File: config.mk
export PLATFORM = asap7
export DESIGN_NAME = priority_encoder_8to3
export DESIGN_NICKNAME = d
export VERILOG_FILES = /design/src/rtl/encoder_pkg.sv /design/src/rtl/prio_pick_8to3.sv /design/src/rtl/priority_encoder_8to3.sv
export SDC_FILE = /design/constraint.sdc
export NUM_CORES = 1
export LEC_CHECK = 0
export ABC_AREA = 1
export BUFFER_PORTS_ARGS = -buffer_cell BUFx3_ASAP7_75t_R
export CAP_MARGIN = 0
export CORE_ASPECT_RATIO = 1.5
export CORE_MARGIN = 1.2
export CORE_UTILIZATION = 50
export CORNER = TC
export CTS_CLUSTER_DIAMETER = 25
export DETAILED_ROUTE_END_ITERATION = 10
export GPL_TIMING_DRIVEN = 0
export PLACE_DENSITY = 0.86
export SLEW_MARGIN = 30
export SYNTH_ARGS = -nofsm -noshare
export SYNTH_HDL_FRONTEND = slang
export SYNTH_SLANG_ARGS = --single-unit
File: constraint.sdc
# times in ps, capacitances in fF
create_clock -name clk -period 553 [get_ports clk]
set_input_delay 82.95 -clock clk [delete_from_list [all_inputs] [get_ports clk]]
set_output_delay 82.95 -clock clk [all_outputs]
set_load 0.5 [all_outputs]
File: src/rtl/encoder_pkg.sv
// rtl/encoder_pkg.sv - shared constants and state type for the 8-to-3 priority encoder
package encoder_pkg;

    localparam int N_LINES = 8;
    localparam int CODE_W  = 3;

    typedef enum logic {
        IDLE = 1'b0,
        HOLD = 1'b1
    } enc_state_t;

endpackage

File: src/rtl/prio_pick_8to3.sv
// rtl/prio_pick_8to3.sv - combinational vector-to-index priority pick
//
// Ports:
//   vec   in  [N_LINES-1:0]  candidate lines
//   code  out [CODE_W-1:0]   index of the winning line (0 when found=0)
//   found out                vec has at least one bit set
// HIGH_FIRST=1 picks the highest set index, 0 the lowest.
module prio_pick_8to3
    import encoder_pkg::*;
#(
    parameter bit HIGH_FIRST = 1'b1
) (
    input  logic [N_LINES-1:0] vec,
    output logic [CODE_W-1:0]  code,
    output logic               found
);

    // The loop direction makes the last assignment the winner.
    always_comb begin
        code  = '0;
        found = |vec;
        if (HIGH_FIRST) begin
            for (int i = 0; i < N_LINES; i++) begin
                if (vec[i]) begin
                    code = CODE_W'(i);
                end
            end
        end else begin
            for (int i = N_LINES - 1; i >= 0; i--) begin
                if (vec[i]) begin
                    code = CODE_W'(i);
                end
            end
        end
    end

endmodule

File: src/rtl/priority_encoder_8to3.sv
// rtl/priority_encoder_8to3.sv - sticky-pending 8-to-3 priority encoder with valid/ready drain
//
// Ports:
//   clk      in            rising-edge clock
//   rst_n    in            asynchronous active-low reset
//   a        in  [7:0]     request lines, a high bit at an edge is an event
//   enable   in            0 = ignore a (pending events still drain)
//   flush    in            synchronous clear of pending events and output
//   y        out [2:0]     encoded line index, held while valid && !ready
//   valid    out           y holds a code
//   ready    in            consumer accepts y on valid && ready
//   pending  out [7:0]     events waiting, excluding the code in y
//   overrun  out           one-cycle pulse: event merged into an already-pending line
module priority_encoder_8to3
    import encoder_pkg::*;
#(
    parameter bit PRIO_HIGH_FIRST = 1'b1
) (
    input  logic               clk,
    input  logic               rst_n,
    input  logic [N_LINES-1:0] a,
    input  logic               enable,
    input  logic               flush,
    output logic [CODE_W-1:0]  y,
    output logic               valid,
    input  logic               ready,
    output logic [N_LINES-1:0] pending,
    output logic               overrun
);

    enc_state_t         state_q, state_d;
    logic [CODE_W-1:0]  y_q, y_d;
    logic               valid_q, valid_d;
    logic [N_LINES-1:0] pending_q, pending_d;
    logic               overrun_q, overrun_d;

    logic [CODE_W-1:0]  pick_code;
    logic               pick_found;
    logic [N_LINES-1:0] cap;
    logic [N_LINES-1:0] served;
    logic               accept;
    logic               load;

    prio_pick_8to3 #(
        .HIGH_FIRST (PRIO_HIGH_FIRST)
    ) u_pick (
        .vec   (pending_q),
        .code  (pick_code),
        .found (pick_found)
    );

    always_comb begin
        state_d   = state_q;
        y_d       = y_q;
        valid_d   = valid_q;
        pending_d = pending_q;
        overrun_d = 1'b0;

        // Flush discards this cycle's capture as well as everything pending.
        cap    = flush ? '0 : (a & {N_LINES{enable}});
        accept = valid_q && ready;
        // A new code loads when the output slot is free now or is freed this edge.
        load   = !flush && pick_found && ((state_q == IDLE) || accept);
        served = load ? (N_LINES'(1) << pick_code) : '0;

        if (flush) begin
            state_d   = IDLE;
            valid_d   = 1'b0;
            y_d       = '0;
            pending_d = '0;
        end else begin
            // Capture is OR-ed after the clear, so a bit served and
            // re-requested at the same edge stays pending.
            pending_d = (pending_q & ~served) | cap;
            overrun_d = |(cap & pending_q & ~served);
            case (state_q)
                IDLE: begin
                    if (load) begin
                        y_d     = pick_code;
                        valid_d = 1'b1;
                        state_d = HOLD;
                    end
                end
                HOLD: begin
                    if (accept) begin
                        if (load) begin
                            y_d = pick_code;
                        end else begin
                            valid_d = 1'b0;
                            state_d = IDLE;
                        end
                    end
                end
                default: begin
                    state_d = IDLE;
                    valid_d = 1'b0;
                end
            endcase
        end
    end

    always_ff @(posedge clk or negedge rst_n) begin
        if (!rst_n) begin
            state_q   <= IDLE;
            y_q       <= '0;
            valid_q   <= 1'b0;
            pending_q <= '0;
            overrun_q <= 1'b0;
        end else begin
            state_q   <= state_d;
            y_q       <= y_d;
            valid_q   <= valid_d;
            pending_q <= pending_d;
            overrun_q <= overrun_d;
        end
    end

    assign y       = y_q;
    assign valid   = valid_q;
    assign pending = pending_q;
    assign overrun = overrun_q;

endmodule

File: asap7_excerpts/config.mk
# Some lines of asap7/config.mk
# The design's config.mk overrides what is set with ?=.
export DONT_USE_CELLS          = *x1p*_ASAP7* *xp*_ASAP7*
export DONT_USE_CELLS          += SDF* ICG*
export IO_PLACER_H             ?= M4
export IO_PLACER_V             ?= M5
export MIN_ROUTING_LAYER       ?= M2
export MIN_CLK_ROUTING_LAYER   ?= M4
export MAX_ROUTING_LAYER       ?= M7
File: asap7_excerpts/tech.lef
# Some lines of asap7/lef/asap7_tech_1x_201209.lef
LAYER M1
  TYPE ROUTING ;
  DIRECTION VERTICAL ;
  PITCH 0.036 ;
  WIDTH 0.018 ;
END M1
LAYER M2
  TYPE ROUTING ;
  DIRECTION HORIZONTAL ;
  WIDTH 0.018 ;
  PITCH 0.045 0.036 ;
END M2
LAYER M3
  TYPE ROUTING ;
  DIRECTION VERTICAL ;
  PITCH 0.036 ;
  WIDTH 0.018 ;
END M3
LAYER M4
  TYPE ROUTING ;
  DIRECTION HORIZONTAL ;
  PITCH 0.048 ;
  WIDTH 0.024 ;
END M4
LAYER M5
  TYPE ROUTING ;
  DIRECTION VERTICAL ;
  PITCH 0.048 ;
  WIDTH 0.024 ;
END M5
LAYER M6
  TYPE ROUTING ;
  DIRECTION HORIZONTAL ;
  PITCH 0.064 ;
  WIDTH 0.032 ;
END M6
LAYER M7
  TYPE ROUTING ;
  DIRECTION VERTICAL ;
  PITCH 0.064 ;
  WIDTH 0.032 ;
  TYPE ROUTING ;
  DIRECTION VERTICAL ;
END M7
# Some lines of asap7/lef/asap7sc7p5t_28_R_1x_220121a.lef
SITE asap7sc7p5t
  CLASS CORE ;
  SIZE 0.054 BY 0.270 ;
END asap7sc7p5t
File: asap7_excerpts/setRC.tcl
# Some lines of asap7/setRC.tcl
# Resistance in kohm and capacitance in fF, per um of wire. Final timing uses extracted values instead.
set_layer_rc -layer M2 -resistance 4.62311E-02 -capacitance 1.84542E-01
set_layer_rc -layer M3 -resistance 3.63251E-02 -capacitance 1.53955E-01
set_layer_rc -layer M4 -resistance 2.03083E-02 -capacitance 1.89434E-01
set_layer_rc -layer M5 -resistance 1.93005E-02 -capacitance 1.71593E-01
set_layer_rc -layer M6 -resistance 1.18619E-02 -capacitance 1.76146E-01
set_layer_rc -layer M7 -resistance 1.25311E-02 -capacitance 1.47030E-01
set_wire_rc -signal -resistance 3.23151E-02 -capacitance 1.73323E-01
set_wire_rc -clock -resistance 5.13971E-02 -capacitance 1.44549E-01
File: asap7_excerpts/cells.lib
/* Excerpt of the cell library that the flow read, with its values unchanged. Cells: for some kinds
   of gate, the type with the most total area after synthesis of run 1. It also covers part of the
   worst setup path after synthesis of run 1. Some of that path's arcs have their delay table, with
   only the index points near the path's slews and loads. Units and nominal conditions, the same in
   each file, are given once. Everything else is left out. */
/* asap7/lib/NLDM/asap7sc7p5t_AO_RVT_TT_nldm_211120.lib.gz */
library (asap7sc7p5t_AO_RVT_TT_nldm_211120) {
  delay_model : table_lookup;
  capacitive_load_unit (1,ff);
  leakage_power_unit : "1pW";
  time_unit : "1ps";
  voltage_unit : "1V";
  nom_temperature : 25;
  nom_voltage : 0.7;
  operating_conditions (PVT_0P7V_25C) {
    process : 1;
    temperature : 25;
    voltage : 0.7;
  }
  lu_table_template (delay_template_7x7_x1) {
    variable_1 : input_net_transition;
    variable_2 : total_output_net_capacitance;
  }
  cell (AOI21x1_ASAP7_75t_R) {
    area : 0.11664;
    pin (Y) {
      direction : output;
      function : "(!A1 * !B) + (!A2 * !B)";
      timing () {
        related_pin : "A2";
        timing_sense : negative_unate;
        timing_type : combinational;
        cell_rise (delay_template_7x7_x1) {
          index_1 ("20, 40");
          index_2 ("0.36, 0.72, 1.44, 2.88");
          values ( \
            "12.4691, 14.1163, 17.1697, 22.8172", \
            "15.6743, 17.6764, 21.3561, 27.8388" \
          );
        }
      }
    }
    pin (A1) {
      direction : input;
      capacitance : 1.11252;
    }
    pin (A2) {
      direction : input;
      capacitance : 0.963289;
    }
    pin (B) {
      direction : input;
      capacitance : 1.13437;
    }
  }
}
/* asap7/lib/NLDM/asap7sc7p5t_INVBUF_RVT_TT_nldm_220122.lib.gz */
library (asap7sc7p5t_INVBUF_RVT_TT_nldm_211120) {
  cell (INVx1_ASAP7_75t_R) {
    area : 0.04374;
    leakage_power () {
      value : 51.1588;
    }
    pin (Y) {
      direction : output;
      function : "!A";
    }
    pin (A) {
      direction : input;
      capacitance : 0.619928;
    }
  }
}
/* asap7/lib/NLDM/asap7sc7p5t_SEQ_RVT_TT_nldm_220123.lib */
library (asap7sc7p5t_SEQ_RVT_TT_nldm_220123) {
  lu_table_template (delay_template_7x7) {
    variable_1 : input_net_transition;
    variable_2 : total_output_net_capacitance;
  }
  cell (DFFASRHQNx1_ASAP7_75t_R) {
    area : 0.37908;
    leakage_power () {
      value : 288.555;
    }
    pin (QN) {
      direction : output;
      function : "IQN";
      timing () {
        related_pin : "CLK";
        timing_sense : non_unate;
        timing_type : rising_edge;
        cell_fall (delay_template_7x7) {
          index_1 ("5, 10, 20");
          index_2 ("2.88, 5.76, 11.52");
          values ( \
            "67.2161, 80.6453, 102.26", \
            "68.9454, 82.3745, 103.994", \
            "72.3062, 85.7377, 107.359" \
          );
        }
      }
    }
    pin (CLK) {
      direction : input;
      capacitance : 0.462899;
    }
    pin (D) {
      direction : input;
      capacitance : 0.561679;
    }
    pin (RESETN) {
      direction : input;
      capacitance : 0.73979;
    }
    pin (SETN) {
      direction : input;
      capacitance : 1.07945;
    }
    ff (IQN,IQNN) {
      clear : "!SETN";
      clocked_on : "CLK";
      next_state : "!D";
      preset : "!RESETN";
    }
  }
}
/* asap7/lib/NLDM/asap7sc7p5t_SIMPLE_RVT_TT_nldm_211120.lib.gz */
library (asap7sc7p5t_SIMPLE_RVT_TT_nldm_211120) {
  lu_table_template (delay_template_7x7_x1) {
    variable_1 : input_net_transition;
    variable_2 : total_output_net_capacitance;
  }
  cell (NAND3x1_ASAP7_75t_R) {
    area : 0.16038;
    pin (Y) {
      direction : output;
      function : "(!A) + (!B) + (!C)";
      timing () {
        related_pin : "B";
        timing_sense : negative_unate;
        timing_type : combinational;
        cell_rise (delay_template_7x7_x1) {
          index_1 ("20, 40, 80");
          index_2 ("1.44, 2.88");
          values ( \
            "20.597, 26.4551", \
            "27.4735, 33.9196", \
            "37.5574, 46.3341" \
          );
        }
      }
    }
    pin (A) {
      direction : input;
      capacitance : 1.29358;
    }
    pin (B) {
      direction : input;
      capacitance : 1.26033;
    }
    pin (C) {
      direction : input;
      capacitance : 1.208;
    }
  }
  cell (NOR2x1_ASAP7_75t_R) {
    area : 0.08748;
    leakage_power () {
      value : 82.0628;
    }
    pin (Y) {
      direction : output;
      function : "(!A * !B)";
      timing () {
        related_pin : "B";
        timing_sense : negative_unate;
        timing_type : combinational;
        cell_fall (delay_template_7x7_x1) {
          index_1 ("20, 40");
          index_2 ("0.72, 1.44, 2.88, 5.76");
          values ( \
            "11.6821, 14.8341, 19.867, 29.299", \
            "15.2783, 19.5744, 26.2043, 36.3938" \
          );
        }
      }
    }
    pin (A) {
      direction : input;
      capacitance : 1.00136;
    }
    pin (B) {
      direction : input;
      capacitance : 1.01718;
    }
  }
}
# --- The excerpt's cells in the synthesized netlist of run 1 ---
synth_cells_by_type:
  columns: ["lib_cell", "n", "area_um2"]
  rows:
  - ["DFFASRHQNx1", 14, 5.307]
  - ["INVx1", 19, 0.831]
  - ["NOR2x1", 9, 0.787]
  - ["AOI21x1", 6, 0.700]
  - ["NAND3x1", 2, 0.321]
  - ["types not in the excerpt (18)", 63, 6.328]
  - ["total", 113, 14.274]

# --- Cell delays on the worst setup path before layout of run 1 ---
# Ideal clock, no wire load.
synth_launch:
  path_kind: "reg-to-reg"
  launch_clock_arrival_ps: 0.0
synth_path_arcs:
  columns: ["lib_cell", "pins", "edges", "input_slew_ps", "load_fF", "cell_delay_ps"]
  rows:
  - ["DFFASRHQNx1", "CLK->QN", "rise->fall", 0.0, 5.67, 78.5]
  - ["NAND2x2", "A->Y", "fall->rise", 55.9, 3.16, 29.8]
  - ["NOR2x1", "B->Y", "rise->fall", 31.5, 1.83, 19.2]
  - ["NAND3x1", "B->Y", "fall->rise", 21.7, 2.73, 26.5]
  - ["NOR2x1", "B->Y", "rise->fall", 37.3, 3.02, 25.8]
  - ["AOI21x1", "A2->Y", "fall->rise", 28.6, 0.96, 16.8]
  - ["NOR2x1", "A->Y", "rise->fall", 18.9, 1.29, 15.5]
  - ["NAND3x1", "A->Y", "fall->rise", 16.2, 0.56, 12.7]
synth_capture:
  t_arrival_ps: 224.7
  t_required_ps: 525.7
  slack_ps: 301.0

==> impl_results.md, run 1 <==
* Rows at 23
* Synth Warn # at 1
* Setup-failing EPs final at 0
* Clock-pin transition on the worst setup and hold timing paths at 27 ps
* Total Wirelength at 259 µm
* Worst path bufs/invs at 0
* TNS Setup at 0 ps
* Syn_area_per_cell at 0.126 µm²
* Reg power frac at 0.350
* Peak Freq at 3760 MHz
* Proportion of power drawn by the clock network at 0.257
* Initial Utilization at 0.532
* Synth async-reset ratio at 1.00
* Worst setup path class: reg -> reg
* WL per Instance at 1.30 µm
* Most frequent CP cell: NOR2x1
* CTS Hold Buffers Added at 0
* First DRT Iteration DRCs at 13
* CTS max path bufs at 2
* Most instantiated cells after synthesis: 19 x INVx1, 14 x DFFASRHQNx1, 9 x NOR2x1
* Logic gate share of total power at 0.394
* CTS tree: done
* Crit-path max cell delay at 89 ps
* DP HPWL at 218 µm
* Hold Fails Final Rpt at 0
* Grt total ovfl at 0
* Vias in the first global route at 1124
* ANT cells at 0
* Switch Pwr at 0.0000317 W
* Placed Cells at 196
* Switching Fraction at 0.374
* Total track usage at 0.0572
* Outcome: completed
* Synth Instances at 113
* Mapped cell area at 14.3 µm²
* IO buf count at 24
* Yosys top cell area share at 0.372
* First-pass GRT wire length at 433 µm
* Relative slew slack at 0.781
* # resized after CTS at 0
* Clock Sinks at 14
* P_leak at 12.8 nW
* DR vias/cell at 5.33
* Area growth, synth to finish at 30.8%
* Residual DRC at 0
* Drt first pass iters at 2
* Synthesized flop and latch total at 14
* Number of routed nets with antenna violations at 0
* Worst hold-check path type: in -> async
* Yosys cell types at 23
* Post-CTS Setup Inserts at 0
* Max Cap Violations at 0
* Num CTS Buffers at 3
* Core area at 26.8 µm²
* Pwr Density at 4540 mW/mm²
* Pint at 0.0000530 W
* Top post-synthesis cells by area: DFFASRHQNx1 37%, INVx1 5.8%, NOR2x1 5.5%
* Critical path cell sequence: NAND2x2 -> NOR2x1 -> NAND3x1 -> NOR2x1 -> AOI21x1 -> NOR2x1 -> NAND3x1
* Required @ worst endpoint at 578 ps
* Setup Skew at 3.20 ps
* RSZ-0062 raised after global routing: false
* Pins Over Slew Limit at 0
* CP arrival at 291 ps
* Max IR drop VDD at 2.55 mV
* Clk root buf: BUFx2
* Type of element capturing the critical path: flip-flop
* # fillers at 149
* Largest net degree at the start of global routing at 15
* H-tree levels at 1
* Die width at 6.76 µm
* Crit-path max FO at 5
* Most common cell in the netlist: INVx1
* Area leader, netlist: DFFASRHQNx1
* Gpl congestion at 0.480
* IO Count at 26
* Final period util at 0.480
* Fraction of layout cells with a size suffix above 1 at 0.338
* Sequential area share after synthesis at 0.372
* Most used DFF post-synth: DFFASRHQNx1
* Skew-Pair Late Insertion Delay at 43 ps
* Area of the die at 60.5 µm²
* Fin crit period at 266 ps
* Via count at 1065
* Final Non-Filler Cells at 200
* Nets@finish at 168
* CP top delay family: simple AND/OR/NAND/NOR gates
* CP max-delay cell: DFFASRHQNx1
* Pin slew with the least headroom to its limit at 70.0 ps
* Die Height at 8.94 µm
* Worst setup SP type: flip-flop
-- logic make-up (layout without fill, tap and decap cells) --
group / Yosys count / in the layout / synth area share
AO/OA/AOI/OAI: 35 / 35 / 0.273
buffers and inverters: 28 / 56 / 0.103
other: 1 / 14 / 0.00306
flip-flops: 14 / 14 / 0.372
AND/OR/NAND/NOR: 35 / 35 / 0.249
-- cell type report --
type / count / area, µm² / share of cell area
inverter: 27 / 1.33 / 0.0710
timing repair buffer: 24 / 2.10 / 0.112
tap: 46 / 1.34 / 0.0718
clock buffer: 4 / 0.394 / 0.0211
buffer: 1 / 0.146 / 0.00781
tie: 14 / 0.612 / 0.0328
sequential: 14 / 5.31 / 0.284
multi-input combinational: 70 / 7.45 / 0.399
-- path summary, 6_finish.rpt --
path                                       from              endpoint  slack (ps)  depth (start not counted)
max                        pending[7]$_DFF_PN0_     overrun$_DFF_PN0_         287                          7
min                                       rst_n  pending[3]$_DFF_PN0_          32                          1
max reg2reg                pending[7]$_DFF_PN0_     overrun$_DFF_PN0_         287                          7
min reg2reg                    y[0]$_DFFE_PN0P_      y[0]$_DFFE_PN0P_          68                          2
max in group asynchronous                 rst_n  pending[7]$_DFF_PN0_         504                          1
min in group clk                          flush  pending[1]$_DFF_PN0_          50                          2
-- placed cells by master, fill, tap and decap left out, types with 2 or more instances in the layout --
cell         instances
NOR2x1               9
AO21x1               8
BUFx3               24
TIEHIx1             14
AO22x1               4
OR3x1                4
AOI21x1              6
NAND2x1              7
INVx3                2
OAI22x1              3
BUFx2                3
OA21x2               7
NOR2x2               2
OAI21x1              6
NAND2x2              3
INVx1               19
INVx2                6
DFFASRHQNx1         14
AND3x1               5
NAND3x1              2
-- per-stage QoR --
stage	hold WS [ps]	worst slack [ps]	power, W	util	area [µm²]
2_1_floorplan	61.8	301	0.0000541	-	14.8
4_1_cts	32.3	289	0.0000853	0.696	18.7
6_report	32.3	287	0.0000848	0.696	18.7
5_1_grt	30.5	278	0.0000884	0.696	18.7
3_3_place_gp	68.6	288	0.0000635	0.682	18.3
3_5_place_dp	69.4	287	0.0000640	0.682	18.3
-- power groups by stage --
| stage | sequential (W) | combinational (W) | clock, W |
|---|---|---|---|
| 6_report | 0.0000297 | 0.0000334 | 0.0000218 |
| 2_1_floorplan | 0.0000300 | 0.0000241 | 0 |
| 3_3_place_gp | 0.0000303 | 0.0000332 | 0 |
| 4_1_cts | 0.0000297 | 0.0000338 | 0.0000218 |
| 5_1_grt | 0.0000299 | 0.0000355 | 0.0000230 |
| 3_5_place_dp | 0.0000304 | 0.0000336 | 0 |
-- per-layer routing --
metal / vias up / global-route usage / routed length [µm]
M7: - / 0 / 0
M4: 17 / 0.0211 / 22
M5: 0 / 0.0297 / 14
M6: 0 / 0 / 0
M3: 56 / 0.129 / 142
M2: 559 / 0.0968 / 80
M1: 433 / - / -
-- state kept, by name (all words and copies together) (netlist names) --
name / count
state_q: 1
pending: 8
valid: 1
overrun: 1
y: 3
No activity file was read; power rests on OpenSTA's default activity.
==> inputs of run 2 (changes only) <==
clock period = 270 ps   (was 553 ps; I/O delays follow)
==> impl_results.md, run 2 (synthesis results as in run 1) <==
* Die Height at 8.94 µm (unchanged)
* Setup Skew at 3.46 ps (+0.260 ps)
* Skew-Pair Late Insertion Delay at 43 ps (about the same)
* ANT cells at 0 (unchanged)
* Clock-pin transition on the worst setup and hold timing paths at 27 ps (about the same)
* Required @ worst endpoint at 296 ps (-283 ps)
* Pins Over Slew Limit at 0 (unchanged)
* Relative slew slack at 0.824 (+0.0428)
* CTS max path bufs at 2 (unchanged)
* Initial Utilization at 0.532 (unchanged)
* Clk root buf: BUFx2
* IO buf count at 24 (unchanged)
* Number of routed nets with antenna violations at 0 (unchanged)
* Drt first pass iters at 2 (unchanged)
* Worst path bufs/invs at 0 (unchanged)
* Critical path cell sequence: NAND2x2 -> NOR2x1 -> NAND3x1 -> NOR2x1 -> AOI21x1 -> NOR2x1 -> NAND3x1
* Area of the die at 60.5 µm² (unchanged)
* Final Util at 0.705 (+0.00924)
* DP HPWL at 218 µm (unchanged)
* # resized after CTS at 0 (unchanged)
* Total Wirelength at 260 µm (+0.39%)
* Final Non-Filler Cells at 203 (+1.5%)
* Pwr Density at 9250 mW/mm² (+100%)
* Final period util at 0.939 (+0.459)
* Pin slew with the least headroom to its limit at 56.3 ps (-13.7 ps)
* Core area at 26.8 µm² (unchanged)
* CP arrival at 279 ps (-12 ps)
* Min Hold Slack at 5.34 ps (-27.0 ps)
* Type of element capturing the critical path: flip-flop
* TNS Setup at 0 ps (unchanged)
* Max reg flops at 8 (unchanged)
* Vias in the first global route at 1127 (+0.27%)
* Total track usage at 0.0572 (unchanged)
* CP top delay family: simple AND/OR/NAND/NOR gates
* Post-DP Area at 18.3 µm² (unchanged)
* Setup-failing EPs final at 0 (unchanged)
* Most common cell after layout, fill and taps aside: BUFx3
* Worst setup path class: reg -> reg
* Largest net degree at the start of global routing at 15 (unchanged)
* Clock Sinks at 14 (unchanged)
* Placed Cells at 196 (unchanged)
* Worst setup SP type: flip-flop
* Via count at 1073 (+0.75%)
* Peak Freq at 3940 MHz (+4.7%)
* Worst hold-check path type: in -> async
* CP max-delay cell: DFFASRHQNx1
* Most frequent cells in the layout: 26 x BUFx3, 19 x INVx1, 14 x DFFASRHQNx1, 14 x TIEHIx1, 9 x NOR2x1
* Outcome: completed
* RSZ-0062 raised after global routing: false
* P_leak at 13.2 nW (+2.8%)
* H-tree levels at 1 (unchanged)
* Residual DRC at 0 (unchanged)
* Rows at 23 (unchanged)
* Most frequent CP cell: NOR2x1
* First DRT Iteration DRCs at 23 (+10)
* Crit-path max cell delay at 82 ps (-7 ps)
* Fin crit period at 254 ps (-12.0 ps)
* Hold Fails Final Rpt at 0 (unchanged)
* Final non-filler cell area at 18.9 µm² (+1.3%)
* Max IR drop VDD at 5.28 mV (+110%)
* Num CTS Buffers at 3 (unchanged)
* Max Cap Violations at 0 (unchanged)
* Fraction of layout cells with a size suffix above 1 at 0.350 (+0.0127)
* Gpl congestion at 0.480 (unchanged)
* Die width at 6.76 µm (unchanged)
* Crit-path max FO at 4 (-1)
* IO Count at 26 (unchanged)
* Nets@finish at 171 (+1.8%)
* DR vias/cell at 5.29 (-0.74%)
* Area growth, synth to finish at 32.6%
* WL per Instance at 1.28 µm (-1.1%)
* CTS tree: done
* Grt total ovfl at 0 (unchanged)
* First-pass GRT wire length at 433 µm (unchanged)
run 2: cell types whose count changed in the layout (fill, tap and decap cells not counted), sizes merged:
| cell | delta |
|---|---|
| BUF | +3 |
run 2: layout make-up:
| class | instances | area [µm²] |
|---|---|---|
| clock buffers | 4 | 0.394 |
| tie cells | 14 | 0.612 |
| inverters | 27 | 1.33 |
| flip-flops and latches | 14 | 5.31 |
| multi-input cells | 70 | 7.45 |
| fillers | 147 | 7.90 |
| repair buffers | 27 | 2.35 |
| plain buffers | 1 | 0.146 |
| well taps | 46 | 1.34 |
run 2: timing repair:
action | CTS | global route
endpoints found under the hold margin | 14 | 0
setup buffers | 0 | 2
hold buffers | 1 | 0
endpoints found under the setup margin | 0 | 1
run 2: per-stage QoR:
| step | power [W] | setup WS (ps) |
|---|---|---|
| 2_1_floorplan | 0.000111 | 18.0 |
| 3_3_place_gp | 0.000130 | 5.05 |
| 3_5_place_dp | 0.000131 | 4.06 |
| 4_1_cts | 0.000175 | 5.63 |
| 5_1_grt | 0.000183 | 6.66 |
| 6_report | 0.000175 | 16.4 |
run 2: worst paths after layout:
| check | cells after the start | start | slack (ps) | endpoint |
|---|---|---|---|---|
| max | 7 | pending[5]$_DFF_PN0_ | 16 | overrun$_DFF_PN0_ |
| min | 2 | rst_n | 5 | pending[3]$_DFF_PN0_ |
| max reg2reg | 7 | pending[5]$_DFF_PN0_ | 16 | overrun$_DFF_PN0_ |
| min reg2reg | 2 | y[0]$_DFFE_PN0P_ | 68 | y[0]$_DFFE_PN0P_ |
| max in group asynchronous | 2 | rst_n | 247 | pending[7]$_DFF_PN0_ |
| min in group clk | 2 | flush | 7 | pending[1]$_DFF_PN0_ |
run 2: report_power, final:
| group | total [W] | switching [W] | internal [W] |
|---|---|---|---|
| registers | 0.0000604 | 0.00000655 | 0.0000538 |
| logic | 0.0000700 | 0.0000380 | 0.0000321 |
| clock network | 0.0000446 | 0.0000208 | 0.0000238 |
| total | 0.000175 | 0.0000653 | 0.000110 |
run 2: metal layers:
| metal | routed length (µm) | GRT usage | vias to the layer above |
|---|---|---|---|
| M1 | - | - | 439 |
| M2 | 78 | 0.0961 | 561 |
| M3 | 143 | 0.129 | 56 |
| M4 | 24 | 0.0218 | 17 |
| M5 | 13 | 0.0297 | 0 |
| M6 | 0 | 0 | 0 |
| M7 | 0 | 0 | - |
==> inputs of run 3 (changes only) <==
PLACE_DENSITY = 0.85   (was 0.86)
SYNTH_HIERARCHICAL = 1   (was unset)
SYNTH_MINIMUM_KEEP_SIZE = 0   (was unset)
==> impl_results.md, run 3 <==
* CTS max path bufs at 2 (unchanged)
* IO buf count at 23 (-4.2%)
* CP top delay family: simple AND/OR/NAND/NOR gates
* CP arrival at 299 ps (+20 ps)
* Number of routed nets with antenna violations at 0 (unchanged)
* Final Total Pwr at 0.000184 W (+5.2%)
* Num CTS Buffers at 3 (unchanged)
* Most common cell in the netlist: INVx1
* Drt first pass iters at 3 (+1)
* Post-synthesis compound-gate area fraction at 0.140 (-0.133)
* Worst setup path class: reg -> reg
* Clk root buf: BUFx2
* Pwr Density at 8380 mW/mm² (-9.4%)
* Clock-pin transition on the worst setup and hold timing paths at 25 ps (-2 ps)
* Total track usage at 0.0676 (+0.0104)
* Type of element capturing the critical path: flip-flop
* Area of the die at 66.0 µm² (+9.1%)
* Residual DRC at 0 (unchanged)
* Peak Freq at 3650 MHz (-7.5%)
* CTS tree: done
* Initial Utilization at 0.522 (-0.0102)
* Max Cap Violations at 0 (unchanged)
* Max reg flops at 8 (unchanged)
* First DRT Iteration DRCs at 3 (-87%)
* Post-synthesis simple-gate area fraction at 0.414 (+0.165)
* Post-synthesis xor/xnor area fraction at 0 (unchanged)
* Mapped cell area at 16.2 µm² (+13%)
* Worst setup margin at -4.12 ps (-20.5 ps)
* Setup slack, reg-to-reg at -4 ps (-21 ps)
* Relative slew slack at 0.823 (-0.00165)
* Synthesized flop and latch total at 14 (unchanged)
* CP max-delay cell: DFFASRHQNx1
* Die width at 7.04 µm (+4.2%)
* Crit-path max cell delay at 67 ps (-15 ps)
* Setup-failing EPs final at 5 (+5)
* First-pass GRT wire length at 571 µm (+32%)
* Fraction of layout cells with a size suffix above 1 at 0.353 (+0.00262)
* Worst hold-check path type: in -> async
* Final Non-Filler Cells at 237 (+17%)
* Final non-filler cell area at 22.0 µm² (+16%)
* Top post-synthesis cells by area: DFFASRHQNx1 33%, NOR2x1 10%, NAND2x1 8.7%
* Area leader, netlist: DFFASRHQNx1
* Most used DFF post-synth: DFFASRHQNx1
* Most common cell after layout, fill and taps aside: BUFx3
* DP HPWL at 253 µm (+16%)
* Die Height at 9.37 µm (+4.7%)
* Via count at 1262 (+18%)
* Worst path bufs/invs at 2 (+2)
* Most instantiated cells after synthesis: 23 x INVx1, 19 x NOR2x1, 16 x NAND2x1
* DR vias/cell at 5.32 (+0.74%)
* Sequential area share after synthesis at 0.328 (-0.0436)
* Pre-CTS WS at -38.8 ps (-42.9 ps)
* Rows at 25 (+8.7%)
* Required @ worst endpoint at 295 ps (about the same)
* Grt total ovfl at 0 (unchanged)
* Outcome: finished, violations left
* RSZ-0062 raised after global routing: true
* Synth Warn # at 33 (+32)
* Placed Cells at 218 (+11%)
* Largest family of logic cells by synthesized area: simple AND/OR/NAND/NOR gates
* Hold Fails Final Rpt at 0 (unchanged)
* Worst setup SP type: flip-flop
* Synth Instances at 132 (+17%)
* Synth async-reset ratio at 1.00 (unchanged)
* Max IR drop VDD at 4.06 mV (-23%)
* Pins Over Slew Limit at 0 (unchanged)
* Area growth, synth to finish at 35.8%
* H-tree levels at 1 (unchanged)
* Setup Skew at 2.72 ps (-0.743 ps)
* Syn_area_per_cell at 0.122 µm² (-3.0%)
* Fin crit period at 274 ps (+20.5 ps)
* Yosys cell types at 22 (-4.3%)
* Failing checks: negative setup slack
* Total Wirelength at 336 µm (+29%)
* Critical path cell sequence: INVx2 -> NOR2x1 -> AND3x4 -> NAND2x2 -> AND2x4 -> NAND2x2 -> BUFx6f -> OAI21x1 -> NAND2x1 -> NOR2x1 -> NAND2x1
* Pin slew with the least headroom to its limit at 56.8 ps (+0.528 ps)
* ANT cells at 0 (unchanged)
* Reg-to-reg endpoint: overrun$_DFF_PN0_
* Adder-cell share of the synthesized area at 0 (unchanged)
* WL per Instance at 1.42 µm (+11%)
* Nets@finish at 202 (+18%)
* Yosys top cell area share at 0.328 (-0.0436)
* # fillers at 170 (+16%)
* Vias in the first global route at 1345 (+19%)
* Final period util at 1.02 (+0.0760)
* TNS Setup at -6.27 ps (-6.27 ps)
* Largest net degree at the start of global routing at 15 (unchanged)
* Post-DP Area at 20.3 µm² (+11%)
* P_leak at 16.0 nW (+22%)
* Most frequent cells in the layout: 38 x BUFx3, 19 x NOR2x1, 17 x INVx1
* Skew-Pair Late Insertion Delay at 42 ps (about the same)
* CP Launch Point: pending[5]$_DFF_PN0_
* R2R depth at 11 (+4)
* Clock Sinks at 14 (unchanged)
* RR Startpoint: pending[5]$_DFF_PN0_
* Core area at 31.0 µm² (+15%)
* Gpl congestion at 0.488 (+1.7%)
* IO Count at 26 (unchanged)
* Crit-path max FO at 6 (+2)
[run 3: per-layer routing]
| layer | up-vias | routed length (µm) | global-route usage |
|---|---|---|---|
| M1 | 506 | - | - |
| M2 | 679 | 106 | 0.118 |
| M3 | 60 | 189 | 0.161 |
| M4 | 17 | 26 | 0.0203 |
| M5 | 0 | 13 | 0.0233 |
| M6 | 0 | 0 | 0 |
| M7 | - | 0 | 0 |
[run 3: what timing repair did]
item | CTS | global route
setup buffers | 14 | 1
hold endpoints to repair | 14 | 0
gates resized for setup | 2 | 0
hold buffers | 1 | 0
setup endpoints to repair | 13 | 13
pin swaps | 9 | 3
[run 3: worst max-delay path by stage]
stage,cells after the start,to,slack (ps)
2_1_floorplan,10,pending[5]$_DFF_PN0_,-19
6_report,11,overrun$_DFF_PN0_,-4
4_1_cts,12,overrun$_DFF_PN0_,-2
3_5_place_dp,11,pending[6]$_DFF_PN0_,-39
5_1_grt,12,overrun$_DFF_PN0_,-14
3_3_place_gp,11,pending[6]$_DFF_PN0_,-35
[run 3: kinds of logic after synthesis]
logic type / count (synthesis)
AO/OA/AOI/OAI: 20
flip-flops: 14
other: 1
AND/OR/NAND/NOR: 65
buffers and inverters: 32
[run 3: where the power goes]
| part | internal, W | switching, W | total, W |
|---|---|---|---|
| Sequential | 0.0000547 | 0.00000460 | 0.0000593 |
| Combinational | 0.0000439 | 0.0000500 | 0.0000939 |
| Clock | 0.0000115 | 0.0000193 | 0.0000309 |
| Total | 0.000110 | 0.0000739 | 0.000184 |
[run 3: area by class of cell]
class                           instances  area [µm²]  share of cell area
Buffer                                  4       0.569              0.0259
Clock buffer                            3       0.219             0.00996
Inverter                               28        1.39              0.0631
Multi-Input combinational cell         85        8.95               0.408
Sequential cell                        14        5.31               0.242
Tap cell                               50        1.46              0.0664
Tie cell                               14       0.612              0.0279
Timing Repair Buffer                   39        3.46               0.157
[run 3: through the flow]
step                      utilization  hold WS [ps]
after floorplan                     -          19.3
after CTS                       0.706          7.24
after global placement          0.654          42.3
after global routing            0.709          7.61
after detailed placement        0.654          42.6
final                           0.709          6.99
